<file path="config.mk">
export PLATFORM = asap7
export DESIGN_NAME = soc_gpio_ctrl
export DESIGN_NICKNAME = d
export VERILOG_FILES = /design/src/rtl/soc_gpio_ctrl.sv
export SDC_FILE = /design/constraint.sdc
export NUM_CORES = 1
export LEC_CHECK = 0
export ABC_AREA = 1
export BUFFER_PORTS_ARGS = -buffer_cell BUFx2_ASAP7_75t_R
export CELL_PAD_IN_SITES_DETAIL_PLACEMENT = 1
export CELL_PAD_IN_SITES_GLOBAL_PLACEMENT = 2
export CORE_MARGIN = 2
export CORE_UTILIZATION = 41
export CORNER = TC
export DETAILED_ROUTE_END_ITERATION = 8
export PLACE_DENSITY = 0.87
export SLEW_MARGIN = 15
export SYNTH_ARGS = -nofsm -noshare
export SYNTH_HDL_FRONTEND = slang
export SYNTH_SLANG_ARGS = --single-unit
</file>
<file path="constraint.sdc">
# times in ps, capacitances in fF
create_clock -name clk -period 240 [get_ports clk]
set_input_delay 24 -clock clk [delete_from_list [all_inputs] [get_ports clk]]
set_output_delay 24 -clock clk [all_outputs]
set_load 3 [all_outputs]
</file>
<file path="src/rtl/soc_gpio_ctrl.sv">
// Purpose: register-mapped GPIO peripheral with per-pin output enable, atomic set/clear,
//          synchronised inputs and a sticky, maskable edge interrupt.
// Latency: grant is combinational; rvalid/rdata follow one cycle after each granted request.
//          A pad edge reaches DIN after SYNC_STAGES cycles and STATUS after SYNC_STAGES+1.
// Backpressure: none. Every request is granted in the cycle it is presented, and
//               back-to-back requests get one response per cycle.
//
// Ports:
//   clk, rst_n         - clock and asynchronous active-low reset
//   req/we/addr/wdata  - bus request; addr[4:2] selects the register, addr[1:0] is ignored
//   gnt/rvalid/rdata   - grant (= req), response valid, read data (0 on writes and when idle)
//   gpio_dout/gpio_oe  - pad output values and output enables, driven straight from flops
//   gpio_din           - asynchronous pad inputs
//   irq                - registered OR of all sticky STATUS flags

module soc_gpio_ctrl #(
    parameter int WIDTH       = 32,
    parameter int SYNC_STAGES = 2
) (
    input  logic             clk,
    input  logic             rst_n,
    input  logic             req,
    input  logic             we,
    input  logic [4:0]       addr,
    input  logic [31:0]      wdata,
    output logic             gnt,
    output logic             rvalid,
    output logic [31:0]      rdata,
    output logic [WIDTH-1:0] gpio_dout,
    output logic [WIDTH-1:0] gpio_oe,
    input  logic [WIDTH-1:0] gpio_din,
    output logic             irq
);

    localparam logic [2:0] REG_DOUT    = 3'd0;
    localparam logic [2:0] REG_DIN     = 3'd1;
    localparam logic [2:0] REG_OE      = 3'd2;
    localparam logic [2:0] REG_RISE_IE = 3'd3;
    localparam logic [2:0] REG_FALL_IE = 3'd4;
    localparam logic [2:0] REG_STATUS  = 3'd5;
    localparam logic [2:0] REG_SET     = 3'd6;
    localparam logic [2:0] REG_CLR     = 3'd7;

    logic [WIDTH-1:0] dout_q;
    logic [WIDTH-1:0] oe_q;
    logic [WIDTH-1:0] rise_ie_q;
    logic [WIDTH-1:0] fall_ie_q;
    logic [WIDTH-1:0] status_q;
    logic [WIDTH-1:0] prev_q;
    logic [SYNC_STAGES-1:0][WIDTH-1:0] sync_q;
    logic             rvalid_q;
    logic [31:0]      rdata_q;
    logic             irq_q;

    logic [2:0]       reg_sel;
    logic             wr_en;
    logic             rd_en;
    logic [WIDTH-1:0] wd;
    logic [WIDTH-1:0] sync_in;
    logic [WIDTH-1:0] rise;
    logic [WIDTH-1:0] fall;
    logic [WIDTH-1:0] edge_set;
    logic [WIDTH-1:0] w1c;
    logic [WIDTH-1:0] rd_val;
    logic [31:0]      rd_word;

    // Byte-lane bits of the address and the upper write-data bits beyond WIDTH carry no meaning.
    logic unused_bits;
    assign unused_bits = ^{addr[1:0], wdata};

    assign reg_sel = addr[4:2];
    assign wr_en   = req & we;
    assign rd_en   = req & ~we;
    assign wd      = wdata[WIDTH-1:0];

    assign gnt       = req;
    assign rvalid    = rvalid_q;
    assign rdata     = rdata_q;
    assign gpio_dout = dout_q;
    assign gpio_oe   = oe_q;
    assign irq       = irq_q;

    // Input synchroniser and edge history
    assign sync_in  = sync_q[SYNC_STAGES-1];
    assign rise     = sync_in & ~prev_q;
    assign fall     = ~sync_in & prev_q;
    assign edge_set = (rise & rise_ie_q) | (fall & fall_ie_q);
    assign w1c      = (wr_en && reg_sel == REG_STATUS) ? wd : '0;

    always_ff @(posedge clk or negedge rst_n) begin
        if (!rst_n) begin
            sync_q <= '0;
            prev_q <= '0;
        end else begin
            sync_q[0] <= gpio_din;
            for (int i = 1; i < SYNC_STAGES; i++) begin
                sync_q[i] <= sync_q[i-1];
            end
            prev_q <= sync_in;
        end
    end

    // Edge set is ORed in after the clear, so an edge in the same cycle as a W1C wins.
    always_ff @(posedge clk or negedge rst_n) begin
        if (!rst_n) begin
            status_q <= '0;
            irq_q    <= 1'b0;
        end else begin
            status_q <= edge_set | (status_q & ~w1c);
            irq_q    <= |status_q;
        end
    end

    // Control register writes; SET/CLR act on the current DOUT value
    always_ff @(posedge clk or negedge rst_n) begin
        if (!rst_n) begin
            dout_q    <= '0;
            oe_q      <= '0;
            rise_ie_q <= '0;
            fall_ie_q <= '0;
        end else if (wr_en) begin
            case (reg_sel)
                REG_DOUT:    dout_q    <= wd;
                REG_OE:      oe_q      <= wd;
                REG_RISE_IE: rise_ie_q <= wd;
                REG_FALL_IE: fall_ie_q <= wd;
                REG_SET:     dout_q    <= dout_q | wd;
                REG_CLR:     dout_q    <= dout_q & ~wd;
                default:     ;
            endcase
        end
    end

    // Read mux sees pre-edge register values, so a read returns the value before any
    // same-cycle update.
    always_comb begin
        rd_val = '0;
        case (reg_sel)
            REG_DOUT:    rd_val = dout_q;
            REG_DIN:     rd_val = sync_in;
            REG_OE:      rd_val = oe_q;
            REG_RISE_IE: rd_val = rise_ie_q;
            REG_FALL_IE: rd_val = fall_ie_q;
            REG_STATUS:  rd_val = status_q;
            default:     rd_val = '0;
        endcase
        rd_word = '0;
        rd_word[WIDTH-1:0] = rd_val;
    end

    always_ff @(posedge clk or negedge rst_n) begin
        if (!rst_n) begin
            rvalid_q <= 1'b0;
            rdata_q  <= '0;
        end else begin
            rvalid_q <= req;
            rdata_q  <= rd_en ? rd_word : 32'h0;
        end
    end

endmodule

</file>
==> After elaboration in Yosys (flattened, before gate mapping) <==
Index checks and enable logic that the tools add are counted.
{ "word_totals": {"regBits": 290, "latch_bits": 0, "ram_bits": 0, "rom_bits": 0, "input_bits": 73, "output_inout_bits": 99, "elab_cells": 46, "memories": 0} }
{ "op_classes": {"addsub": 0, "mul": 0, "div_mod_pow": 0, "order_cmp": 0, "eq_ne": 7, "n_shift": 0, "muxes": 4, "bitwise": 16, "reduce_logical": 8} }
{ "op_table": {"columns": ["cell", "n"], "rows": [
  ["$and A32 B32 Y32", 6],
  ["$pmux W32 S6", 1],
  ["$not A32 Y32", 4],
  ["$or A32 B32 Y32", 3],
  ["$pmux W32 S3", 1],
  ["$mux W32", 2],
  ["$reduce_or A32 Y1", 1],
  ["$eq A3 B3 Y1 const B", 4],
  ["$reduce_and A2 Y1", 4],
  ["$eq A3 B2 Y1 const B", 2],
  ["$eq A3 B1 Y1 const B", 1],
  ["$logic_not A3 Y1", 1],
  ["$reduce_bool A3 Y1", 1],
  ["$and A1 B1 Y1", 2],
  ["$logic_and A1 B1 Y1", 1],
  ["$not A1 Y1", 1]
]} }

==> Logic depth before layout (Yosys ltp) <==
Gate-level depths: netlist (run 1).
{ "depth": {"ltp_word": 6, "mapped_depth": 9, "mapped_depth_nobuf": 6} }

==> Least setup slack after synthesis (run 1) <==
Ideal clock, no wire load.
{ "synth_path": {"kind": "input port to flip-flop", "start": "input port addr[4]", "end": "register oe_q[10] (netlist: gpio_oe[10])", "setup_ps": 26.9, "arrival_time_ps": 185.5, "t_required_ps": 213.1, "slack_ps": 27.5, "path_stages": 9, "path_buffers": 4, "cell_sequence": "BUFx6f > INVx4 > AND3x1 > BUFx3 > AND2x4 > BUFx12f > BUFx6f > NAND2x1 > OAI21x1"} }
{ "synth_between": {"elab_chain_cells": 2} }
{ "synth_lines": {"columns": ["element", "line", "text"], "rows": [
  ["start, declared", "24", "input logic [4:0] addr,"],
  ["$eq A3 B2 Y1", "122", "case (reg_sel)"],
  ["$reduce_and A2 Y1 (no line)", null, null],
  ["end signal, assigned", "124", "REG_OE: oe_q <= wd;"],
  ["end, declared", "45", "logic [WIDTH-1:0] oe_q;"]
]} }
Every way passes these cells.
A chain may end at the register's enable or synchronous reset.

==> Worst setup path in the final report (run 1) <==
{ "layout_path": {"start": "register dout_q[6] (netlist: gpio_dout[6])", "end": "output port gpio_dout[6]"} }
{ "layout_rtl": {"columns": ["element", "line", "text"], "rows": [
  ["start, declared", "44", "logic [WIDTH-1:0] dout_q;"],
  ["start signal, assigned", "123", "REG_DOUT: dout_q <= wd;"],
  ["start signal, assigned", "127", "REG_SET: dout_q <= dout_q | wd;"],
  ["start signal, assigned", "128", "REG_CLR: dout_q <= dout_q & ~wd;"],
  ["end, declared", "29", "output logic [WIDTH-1:0] gpio_dout,"]
]} }
No word-level cell between the ends.

==> key figures, run 1 <==
Outcome
  • Status: finished clean

Global route
  • Vias in the first global route: 15271
  • Largest net degree at the start of global routing: 49
  • Congestion Overflow GR: 0
  • First-pass GRT wire length: 8.66 mm
  • Gr usage total: 9.32%

Route
  • M4 wire length: 525 µm
  • Routed WL per cell: 2.38 µm
  • Vias: ~16000
  • Final ANT Viol Nets: 0
  • WL M2: 2.04 mm
  • Final WL: 5.65 mm
  • Initial DRC Count: between 300 and 400
  • Top sig layer: M5
  • DR vias/cell: 6.70
  • M3 wire len: 2.91 mm
  • Post-route DRC: 0
  • 1st-pass router iterations: 4

Floorplan
  • Die span in y: 26.9 µm
  • Die width: 26.9 µm
  • Starting density of the core: 41.5%
  • Core area: 517 µm²
  • Num ports: 172
  • Row cnt: 84
  • Die footprint: between 700 and 800 µm²

Timing
  • RSZ-0062 raised after global routing: false
  • Setup TNS: 0 ps
  • Least-Margin Pin Slew: 178 ps
  • Fmax achieved: 4340 MHz
  • Finish-stage setup viols: 0
  • Final Hold Viols: 0
  • Final period util: between 90 and 100%
  • Max transition margin: 44.3%
  • Min Clock Period, post-route: 231 ps
  • Clk_skew: 9.92 ps
  • Max-slew violation count: 0

Worst setup path
  • CP max stage delay: approximately 56 ps
  • Critical path fanouts, max: 4
  • Crit-path cells: INVx1 -> BUFx2
  • Critical-path top delay cell: DFFASRHQNx1
  • Reg-to-Reg Start: gpio_dout[22]
  • CP endpoint kind: output pin
  • CP Launch Type: flip-flop
  • Critical path class: flip-flop to output pin
  • R2r endpoint: gpio_dout[22]
  • Reg2Reg Depth: 5
  • Arrival time at the worst endpoint: 207 ps
  • Setup slack, reg-to-reg: 60 ps
  • Crit path required time: around 220 ps

Clocking
  • CTS clock-pin slew for the worst setup and hold paths: 17 ps
  • Num CTS Buffers: 18
  • Worst skew pair latency: 90 ps
  • CTS max path bufs: 3
  • CTS H-tree depth: 1
  • CTS Sinks: 290
  • CTS tree: done
  • Root Driver: BUFx8

Pwr
  • VDD IR max: 5260 µV
  • P_leak: 178 nW
  • Pwr/cell area: between 10000 and 15000 nW/µm²

Hold path
  • WHS Endpoint: gpio_oe[18]
  • Min-Delay Startpoint: wdata[18]
  • WHS Path Cells: 5
  • Hold crit path type: input pin to flip-flop

Place
  • Port-buffer cells: 169
  • Global placement routability congestion: 0.564
  • Inst Count DP: 2056
  • Hpwl dp: 3.64 mm

Logic synthesis
  • Post-synth top area share: 51.2%
  • Synth cell types: 22
  • Synth Area per Inst: 0.147 µm²
  • Post-Syn Instances: between 1000 and 1500
  • Part of the Yosys area used for sequential elements: around 51%
  • Yosys warning count: 1
  • Mapped Area: roughly 210 µm²
  • Yosys reg bits: 290
  • Largest cells by area after synthesis: DFFASRHQNx1 51%, NAND2x1 8.2%, NAND3x1 7.2%
  • Area leader, netlist: DFFASRHQNx1

Final layout
  • Area delta synth->final: 26.5%
  • Most common cell after layout, fill and taps aside: BUFx2
  • Seq. cell area: 110 µm²
  • Fill count: 3580
  • Multi-input gate area: 84.6 µm²
  • N_diodes: 0
  • Non-filler cells, final: 2372
  • Final net count: 2266
  • Ratio of cells with drive above 1 in the final layout: 25.1%
  • Most frequent cells in the layout: 448 x BUFx2, 290 x DFFASRHQNx1, 290 x TIEHIx1

Job
  • Max-cap viol count: 0
## where the power goes
group	internal [W]	switching [W]
registers	0.00140	0.000145
logic	0.000398	0.000617
clock network	0.000607	0.000518
total	0.00241	0.00128
## per-layer routing
layer,vias to the layer above,GRT usage [%]
M4,129,2.25
M1,5727,-
M6,0,0
M7,-,0
M5,0,1.97
M3,815,20.2
M2,9229,20.7
## cell type report
cell class	count	area share (%)
Clock inverter	5	0.156
Tie cell	290	4.67
Clock buffer	26	2.53
Timing Repair Buffer	499	14.3
Sequential cell	290	40.5
Inverter	295	4.86
Multi-Input combinational cell	799	31.2
Tap cell	168	1.80
## sequential cells by signal (all words and copies together), names as in the netlist
register   cells
fall_ie_q     32
gpio_dout     32
gpio_oe       32
irq            1
prev_q        32
rdata         32
rise_ie_q     32
rvalid         1
status_q      32
sync_in       32
sync_q        32
## critical path: cells and delay by family (launching register included)
kind,cells,cell delay (ps)
flip-flops,1,56
buffers and inverters,2,61
## what timing repair did
action	CTS	global route
gates cloned	0	0
setup endpoints to repair	4	17
setup buffers	0	5
hold buffers	279	1
hold endpoints to repair	310	1
resized for setup	4	12
## Yosys cell counts
cell and number:
INVx2 1, INVx1 293, AND4x1 8, AND3x1 68
INVx4 1, BUFx12f 1, AOI22x1 32, AOI21x1 64
BUFx2 40, BUFx6f 10, DFFASRHQNx1 290, NOR2x2 1
AND2x4 1, NAND3x1 96, NOR2x1 100, BUFx4f 8
NAND2x1 201, OAI21x1 129, BUFx3 17, AND2x2 3
TIEHIx1 1, AO21x1 96
## kinds of logic after synthesis
family,after synthesis,share of synthesized area [%]
AOI/OAI and AO/OA,321,16.6
buffers and inverters,371,9.33
DFF,290,51.2
other,1,0.0204
and+or+nand+nor,478,22.9
## worst max path at each step
stage          cells after the start  slack [ps]         start            to
2_1_floorplan                      9          28       addr[4]   gpio_oe[10]
3_3_place_gp                       7           5       addr[3]      rdata[7]
3_5_place_dp                       7           3       addr[3]  gpio_dout[6]
4_1_cts                            2         0.6   gpio_oe[28]   gpio_oe[28]
5_1_grt                            2         0.1   gpio_oe[20]   gpio_oe[20]
6_report                           2           9  gpio_dout[6]  gpio_dout[6]
## metrics by stage
stage | worst slack, ps | cell area (µm²) | total power (W) | hold WS (ps) | utilization, %
2_1_floorplan | 27.5 | 227 | 0.00223 | 2.84 | -
3_3_place_gp | 5.31 | 243 | 0.00248 | 29.5 | 47.0
3_5_place_dp | 3.17 | 243 | 0.00249 | 29.5 | 47.0
4_1_cts | 0.640 | 271 | 0.00369 | 0.0781 | 52.4
5_1_grt | 0.141 | 271 | 0.00381 | 0.0479 | 52.5
6_report | 9.40 | 271 | 0.00369 | 3.76 | 52.5
Power figures use the tool's default switching activity.
==> run 2: changes to the inputs <==
Settings changed: GPL_TIMING_DRIVEN from default to 0.
Clock period 240 ps to 265 ps, I/O delays scaled along.
==> key figures, run 2 (synthesis results as in run 1) <==
Final layout
  • Most frequent cells in the layout: 447 x BUFx2, 293 x INVx1, 290 x DFFASRHQNx1, 290 x TIEHIx1, 201 x NAND2x1
  • Area delta synth->final: 26.1%
  • Most common cell after layout, fill and taps aside: BUFx2
  • N_diodes: 0
  • Fill count: 3609
  • Final net count: 2253
  • Non-filler cells, final: 2359
  • Final core occ: around 52%
  • Ratio of cells with drive above 1 in the final layout: 23.9%

Route
  • DR vias/cell: between 6 and 7
  • M3 wire len: 3.05 mm
  • Initial DRC Count: 269
  • WL M2: 2.17 mm
  • Post-route DRC: 0
  • Final ANT Viol Nets: 0
  • Routed WL per cell: 2.51 µm
  • Vias: around 16000
  • M4 wire length: 526 µm
  • 1st-pass router iterations: 6
  • Final WL: ~5.9 mm

Timing
  • Min Clock Period, post-route: between 200 and 250 ps
  • Hold WS: 4.12 ps
  • Fin worst setup slack: about 26 ps
  • Finish-stage setup viols: 0
  • Max transition margin: a little over two fifths
  • Final Hold Viols: 0
  • RSZ-0062 raised after global routing: false
  • Final period util: 90.3%
  • Fmax achieved: 4180 MHz
  • Max-slew violation count: 0
  • Clk_skew: 8.00 ps
  • Least-Margin Pin Slew: roughly 190 ps

Place
  • Pre-CTS WS: 11.4 ps
  • Hpwl dp: between 4 and 5 mm
  • Port-buffer cells: 167
  • Global placement routability congestion: around 0.57
  • Inst Count DP: approximately 2100

Pwr
  • P_leak: approximately 180 nW
  • VDD IR max: approximately 4300 µV
  • Pwr/cell area: 12200 nW/µm²
  • Total power draw: about 0.0033 W

Clocking
  • Root Driver: BUFx8
  • CTS H-tree depth: 1
  • CTS tree: done
  • CTS max path bufs: 3
  • Num CTS Buffers: 18
  • CTS Sinks: 290
  • Worst skew pair latency: 90 ps
  • CTS clock-pin slew for the worst setup and hold paths: 17 ps

Worst setup path
  • Crit path required time: 239 ps
  • Critical-path top delay cell: DFFASRHQNx1
  • Critical path fanouts, max: 2
  • Setup slack, reg-to-reg: 80 ps
  • Crit-path cells: INVx1 -> BUFx2
  • CP Launch Type: flip-flop
  • CP endpoint kind: output pin
  • Critical path class: flip-flop to output pin
  • CP max stage delay: about 66 ps
  • Arrival time at the worst endpoint: about 210 ps

Job
  • Max-cap viol count: 0

Floorplan
  • Die width: 26.9 µm
  • Num ports: approximately 170
  • Starting density of the core: 41.5%
  • Core area: just over 500 µm²
  • Row cnt: 84
  • Die span in y: 26.9 µm
  • Die footprint: 722 µm²

Hold path
  • Hold crit path type: input pin to flip-flop

Global route
  • Largest net degree at the start of global routing: 83
  • Vias in the first global route: 15120
  • Gr usage total: 9.69%
  • Congestion Overflow GR: 0
  • First-pass GRT wire length: roughly 9 mm

Outcome
  • Status: finished clean
run 2: path summary, 6_finish.rpt:
kind                                from            end  cells past startpoint
max                          gpio_oe[24]    gpio_oe[24]                      2
min                            wdata[31]    gpio_oe[31]                      5
max reg2reg                gpio_dout[28]  gpio_dout[28]                      5
min reg2reg                   sync_q[24]    sync_in[24]                      1
max in group asynchronous          rst_n   status_q[23]                      6
min in group asynchronous          rst_n     prev_q[15]                      5
run 2: timing repair:
action	4_1_cts	5_1_grt
setup buffers	0	0
hold endpoints to repair	266	1
hold buffers	239	1
run 2: metrics by stage:
stage               cell area, µm²  setup TNS (ps)
finish                         271               0
global route                   271               0
detailed placement             246               0
floorplan                      227               0
CTS                            271               0
global placement               244          -83734
run 2: critical path: cells and delay by family, from the launching register on:
family   cells  cell delay [ps]
flops        1               66
buf+inv      2               58
run 2: where the power goes:
part	switching, W	internal [W]	leakage (nW)
combinational	0.000559	0.000349	116
sequential	0.000129	0.00127	51.4
clock	0.000475	0.000526	10.7
run 2: layout make-up:
| type | instances | area (µm²) | share of cell area (%) |
|---|---|---|---|
| clock buffer | 25 | 6.56 | 2.42 |
| buffer | 76 | 7.06 | 2.61 |
| tie | 290 | 12.7 | 4.69 |
| timing repair buffer | 410 | 31.2 | 11.5 |
| multi-input combinational | 799 | 84.6 | 31.3 |
| sequential | 290 | 110 | 40.6 |
| clock inverter | 6 | 0.685 | 0.253 |
| inverter | 295 | 13.0 | 4.79 |
| tap | 168 | 4.90 | 1.81 |
run 2: metal layers:
layer	vias to the layer above	GRT usage, %	share of wire (%)
M7	-	0	0
M6	0	0	0
M5	2	1.91	2.9
M2	9139	21.5	37
M1	5701	-	-
M3	839	21.1	52
M4	121	2.28	8.9
==> run 3: changes to the inputs <==
Settings changed: ABC_AREA 1 to default, PLACE_DENSITY 0.87 to 0.86.
==> key figures, run 3 <==
Outcome
  • Status: finished clean

Clocking
  • CTS tree: done
  • CTS H-tree depth: 1
  • Worst skew pair latency: 88 ps
  • CTS Sinks: 290
  • CTS max path bufs: 3
  • CTS clock-pin slew for the worst setup and hold paths: 19 ps
  • Post_cts resized: 0
  • Setup bufs post-CTS: 0
  • # hold bufs at CTS: 214
  • Root Driver: BUFx8
  • Num CTS Buffers: 18

Timing
  • Final Hold Viols: 0
  • Setup TNS: 0 ps
  • Hold WS: 3.30 ps
  • Fin worst setup slack: 20.6 ps
  • Final period util: just over 90%
  • Max-slew violation count: 0
  • Least-Margin Pin Slew: 211 ps
  • Max transition margin: 34.0%
  • Clk_skew: 8.02 ps
  • Fmax achieved: 4090 MHz
  • Finish-stage setup viols: 0
  • RSZ-0062 raised after global routing: false
  • Min Clock Period, post-route: 244 ps

Route
  • Final ANT Viol Nets: 0
  • M4 wire length: 606 µm
  • Routed WL per cell: 2.82 µm
  • Vias: 14387
  • Initial DRC Count: 328
  • DR vias/cell: 7.12
  • 1st-pass router iterations: 4
  • Final WL: 5.69 mm
  • Post-route DRC: 0
  • WL M2: roughly 2 mm
  • M3 wire len: 2.88 mm

Global route
  • First-pass GRT wire length: ~8 mm
  • Congestion Overflow GR: 0
  • Vias in the first global route: 13407
  • Gr usage total: 10.2%
  • Largest net degree at the start of global routing: 88

Floorplan
  • Starting density of the core: 41.5%
  • Die width: 25.5 µm
  • Core area: approximately 460 µm²
  • Die span in y: 25.5 µm
  • Num ports: 172
  • Die footprint: 651 µm²
  • Row cnt: 79

Worst setup path
  • Setup slack, reg-to-reg: 49 ps
  • CP Launch Type: flip-flop
  • Crit path required time: 239 ps
  • Reg-to-Reg Start: status_q[26]
  • Critical path fanouts, max: 3
  • CP endpoint kind: output pin
  • R2r endpoint: irq
  • Reg2Reg Depth: 4
  • Critical path class: flip-flop to output pin
  • Arrival time at the worst endpoint: 218 ps

Logic synthesis
  • Largest cells by area after synthesis: DFFASRHQNx1 58%, INVx1 5.0%, OAI22x1 4.1%
  • Top-count cell post-synth: DFFASRHQNx1
  • Part of the Yosys area used for sequential elements: a little under 60%
  • Yosys reg bits: 290
  • Mapped Area: 190 µm²
  • Commonest cells post-synth: 290 x DFFASRHQNx1, 217 x INVx1, 89 x AO21x1
  • Synth Area per Inst: between 0.15 and 0.2 µm²
  • Area leader, netlist: DFFASRHQNx1
  • Post-synth top area share: between 50% and 60%
  • Synth async-reset ratio: 100%
  • Post-Syn Instances: 1160
  • Yosys warning count: 1
  • Top_reg_cell synth: DFFASRHQNx1
  • Synth cell types: 32

Pwr
  • VDD IR max: 8190 µV
  • Total power draw: ~0.0032 W
  • Pwr/cell area: 13200 nW/µm²
  • P_leak: 161 nW

Final layout
  • Area delta synth->final: 28.4%
  • Most common cell after layout, fill and taps aside: BUFx2
  • Most frequent cells in the layout: 419 x BUFx2, 290 x DFFASRHQNx1, 290 x TIEHIx1
  • Non-filler cells, final: 2021
  • Ratio of cells with drive above 1 in the final layout: between 30% and 40%
  • Fill count: 3066
  • N_diodes: 0
  • Final net count: 1927

Job
  • Max-cap viol count: 0

Place
  • Inst Count DP: 1778
  • Global placement routability congestion: between 0.5 and 0.6
  • Port-buffer cells: 168
  • Pre-CTS WS: -24.8 ps
  • Hpwl dp: 3.83 mm

Hold path
  • WHS Path Cells: 4
  • Hold crit path type: input pin to flip-flop
  • WHS Endpoint: gpio_dout[21]
  • Min-Delay Startpoint: wdata[21]
-- run 3: changes by cell type in the layout (fill, tap and decap cells not counted), sizes merged, moves of 47 or more --
cell	previous run	this run
AND3	68	21
AOI21	64	16
NAND2	201	59
NAND3	96	21
OR3	0	56
OAI21	129	31
INV	300	221
OAI22	0	54
-- run 3: logic make-up after synthesis --
kind of cell	Yosys count	share of synthesized area, %
AO/OA/AOI/OAI	323	21.1
flip-flops	290	57.9
buffers and inverters	282	7.73
AND/OR/NAND/NOR	264	13.2
other	1	0.0230
-- run 3: worst max-delay path by stage --
stage	start	slack, ps	cells after the start	endpoint
2_1_floorplan	addr[3]	32	8	gpio_oe[24]
3_3_place_gp	rst_n	-318	1	sync_q[16]
6_report	gpio_dout[0]	21	2	gpio_dout[0]
5_1_grt	gpio_dout[0]	14	2	gpio_dout[0]
4_1_cts	gpio_dout[0]	20	2	gpio_dout[0]
3_5_place_dp	addr[4]	-25	7	rdata[7]
-- run 3: through the flow --
step                util [%]  cell area (µm²)
floorplan                  -              202
global placement        48.0              219
detailed placement      48.3              221
CTS                     53.3              244
global route            53.3              244
finish                  53.3              244
-- run 3: critical path, stage by stage, from the launching register on --
cell	delay, ps
DFFASRHQNx1	74
INVx1	26
BUFx2	30
-- run 3: where the power goes --
group	internal (W)	switching, W	total (W)
Sequential	0.00128	0.000168	0.00145
Combinational	0.000351	0.000392	0.000743
Clock	0.000570	0.000469	0.00104
-- run 3: routing by layer --
layer	share of wire (%)	GRT usage, %
M2	36	22.8
M3	51	21.9
M4	11	3.20
M5	3.0	1.83
M6	0	0
M7	0	0
-- run 3: area by class of cell --
class / instances / area (µm²) / share of cell area, %
timing repair buffer: 385 / 29.3 / 12.0
buffer: 63 / 5.06 / 2.08
clock buffer: 27 / 7.13 / 2.93
inverter: 219 / 9.61 / 3.94
clock inverter: 2 / 0.292 / 0.120
tap: 158 / 4.61 / 1.89
sequential: 290 / 110 / 45.1
tie: 290 / 12.7 / 5.20
multi-input combinational: 587 / 65.1 / 26.7
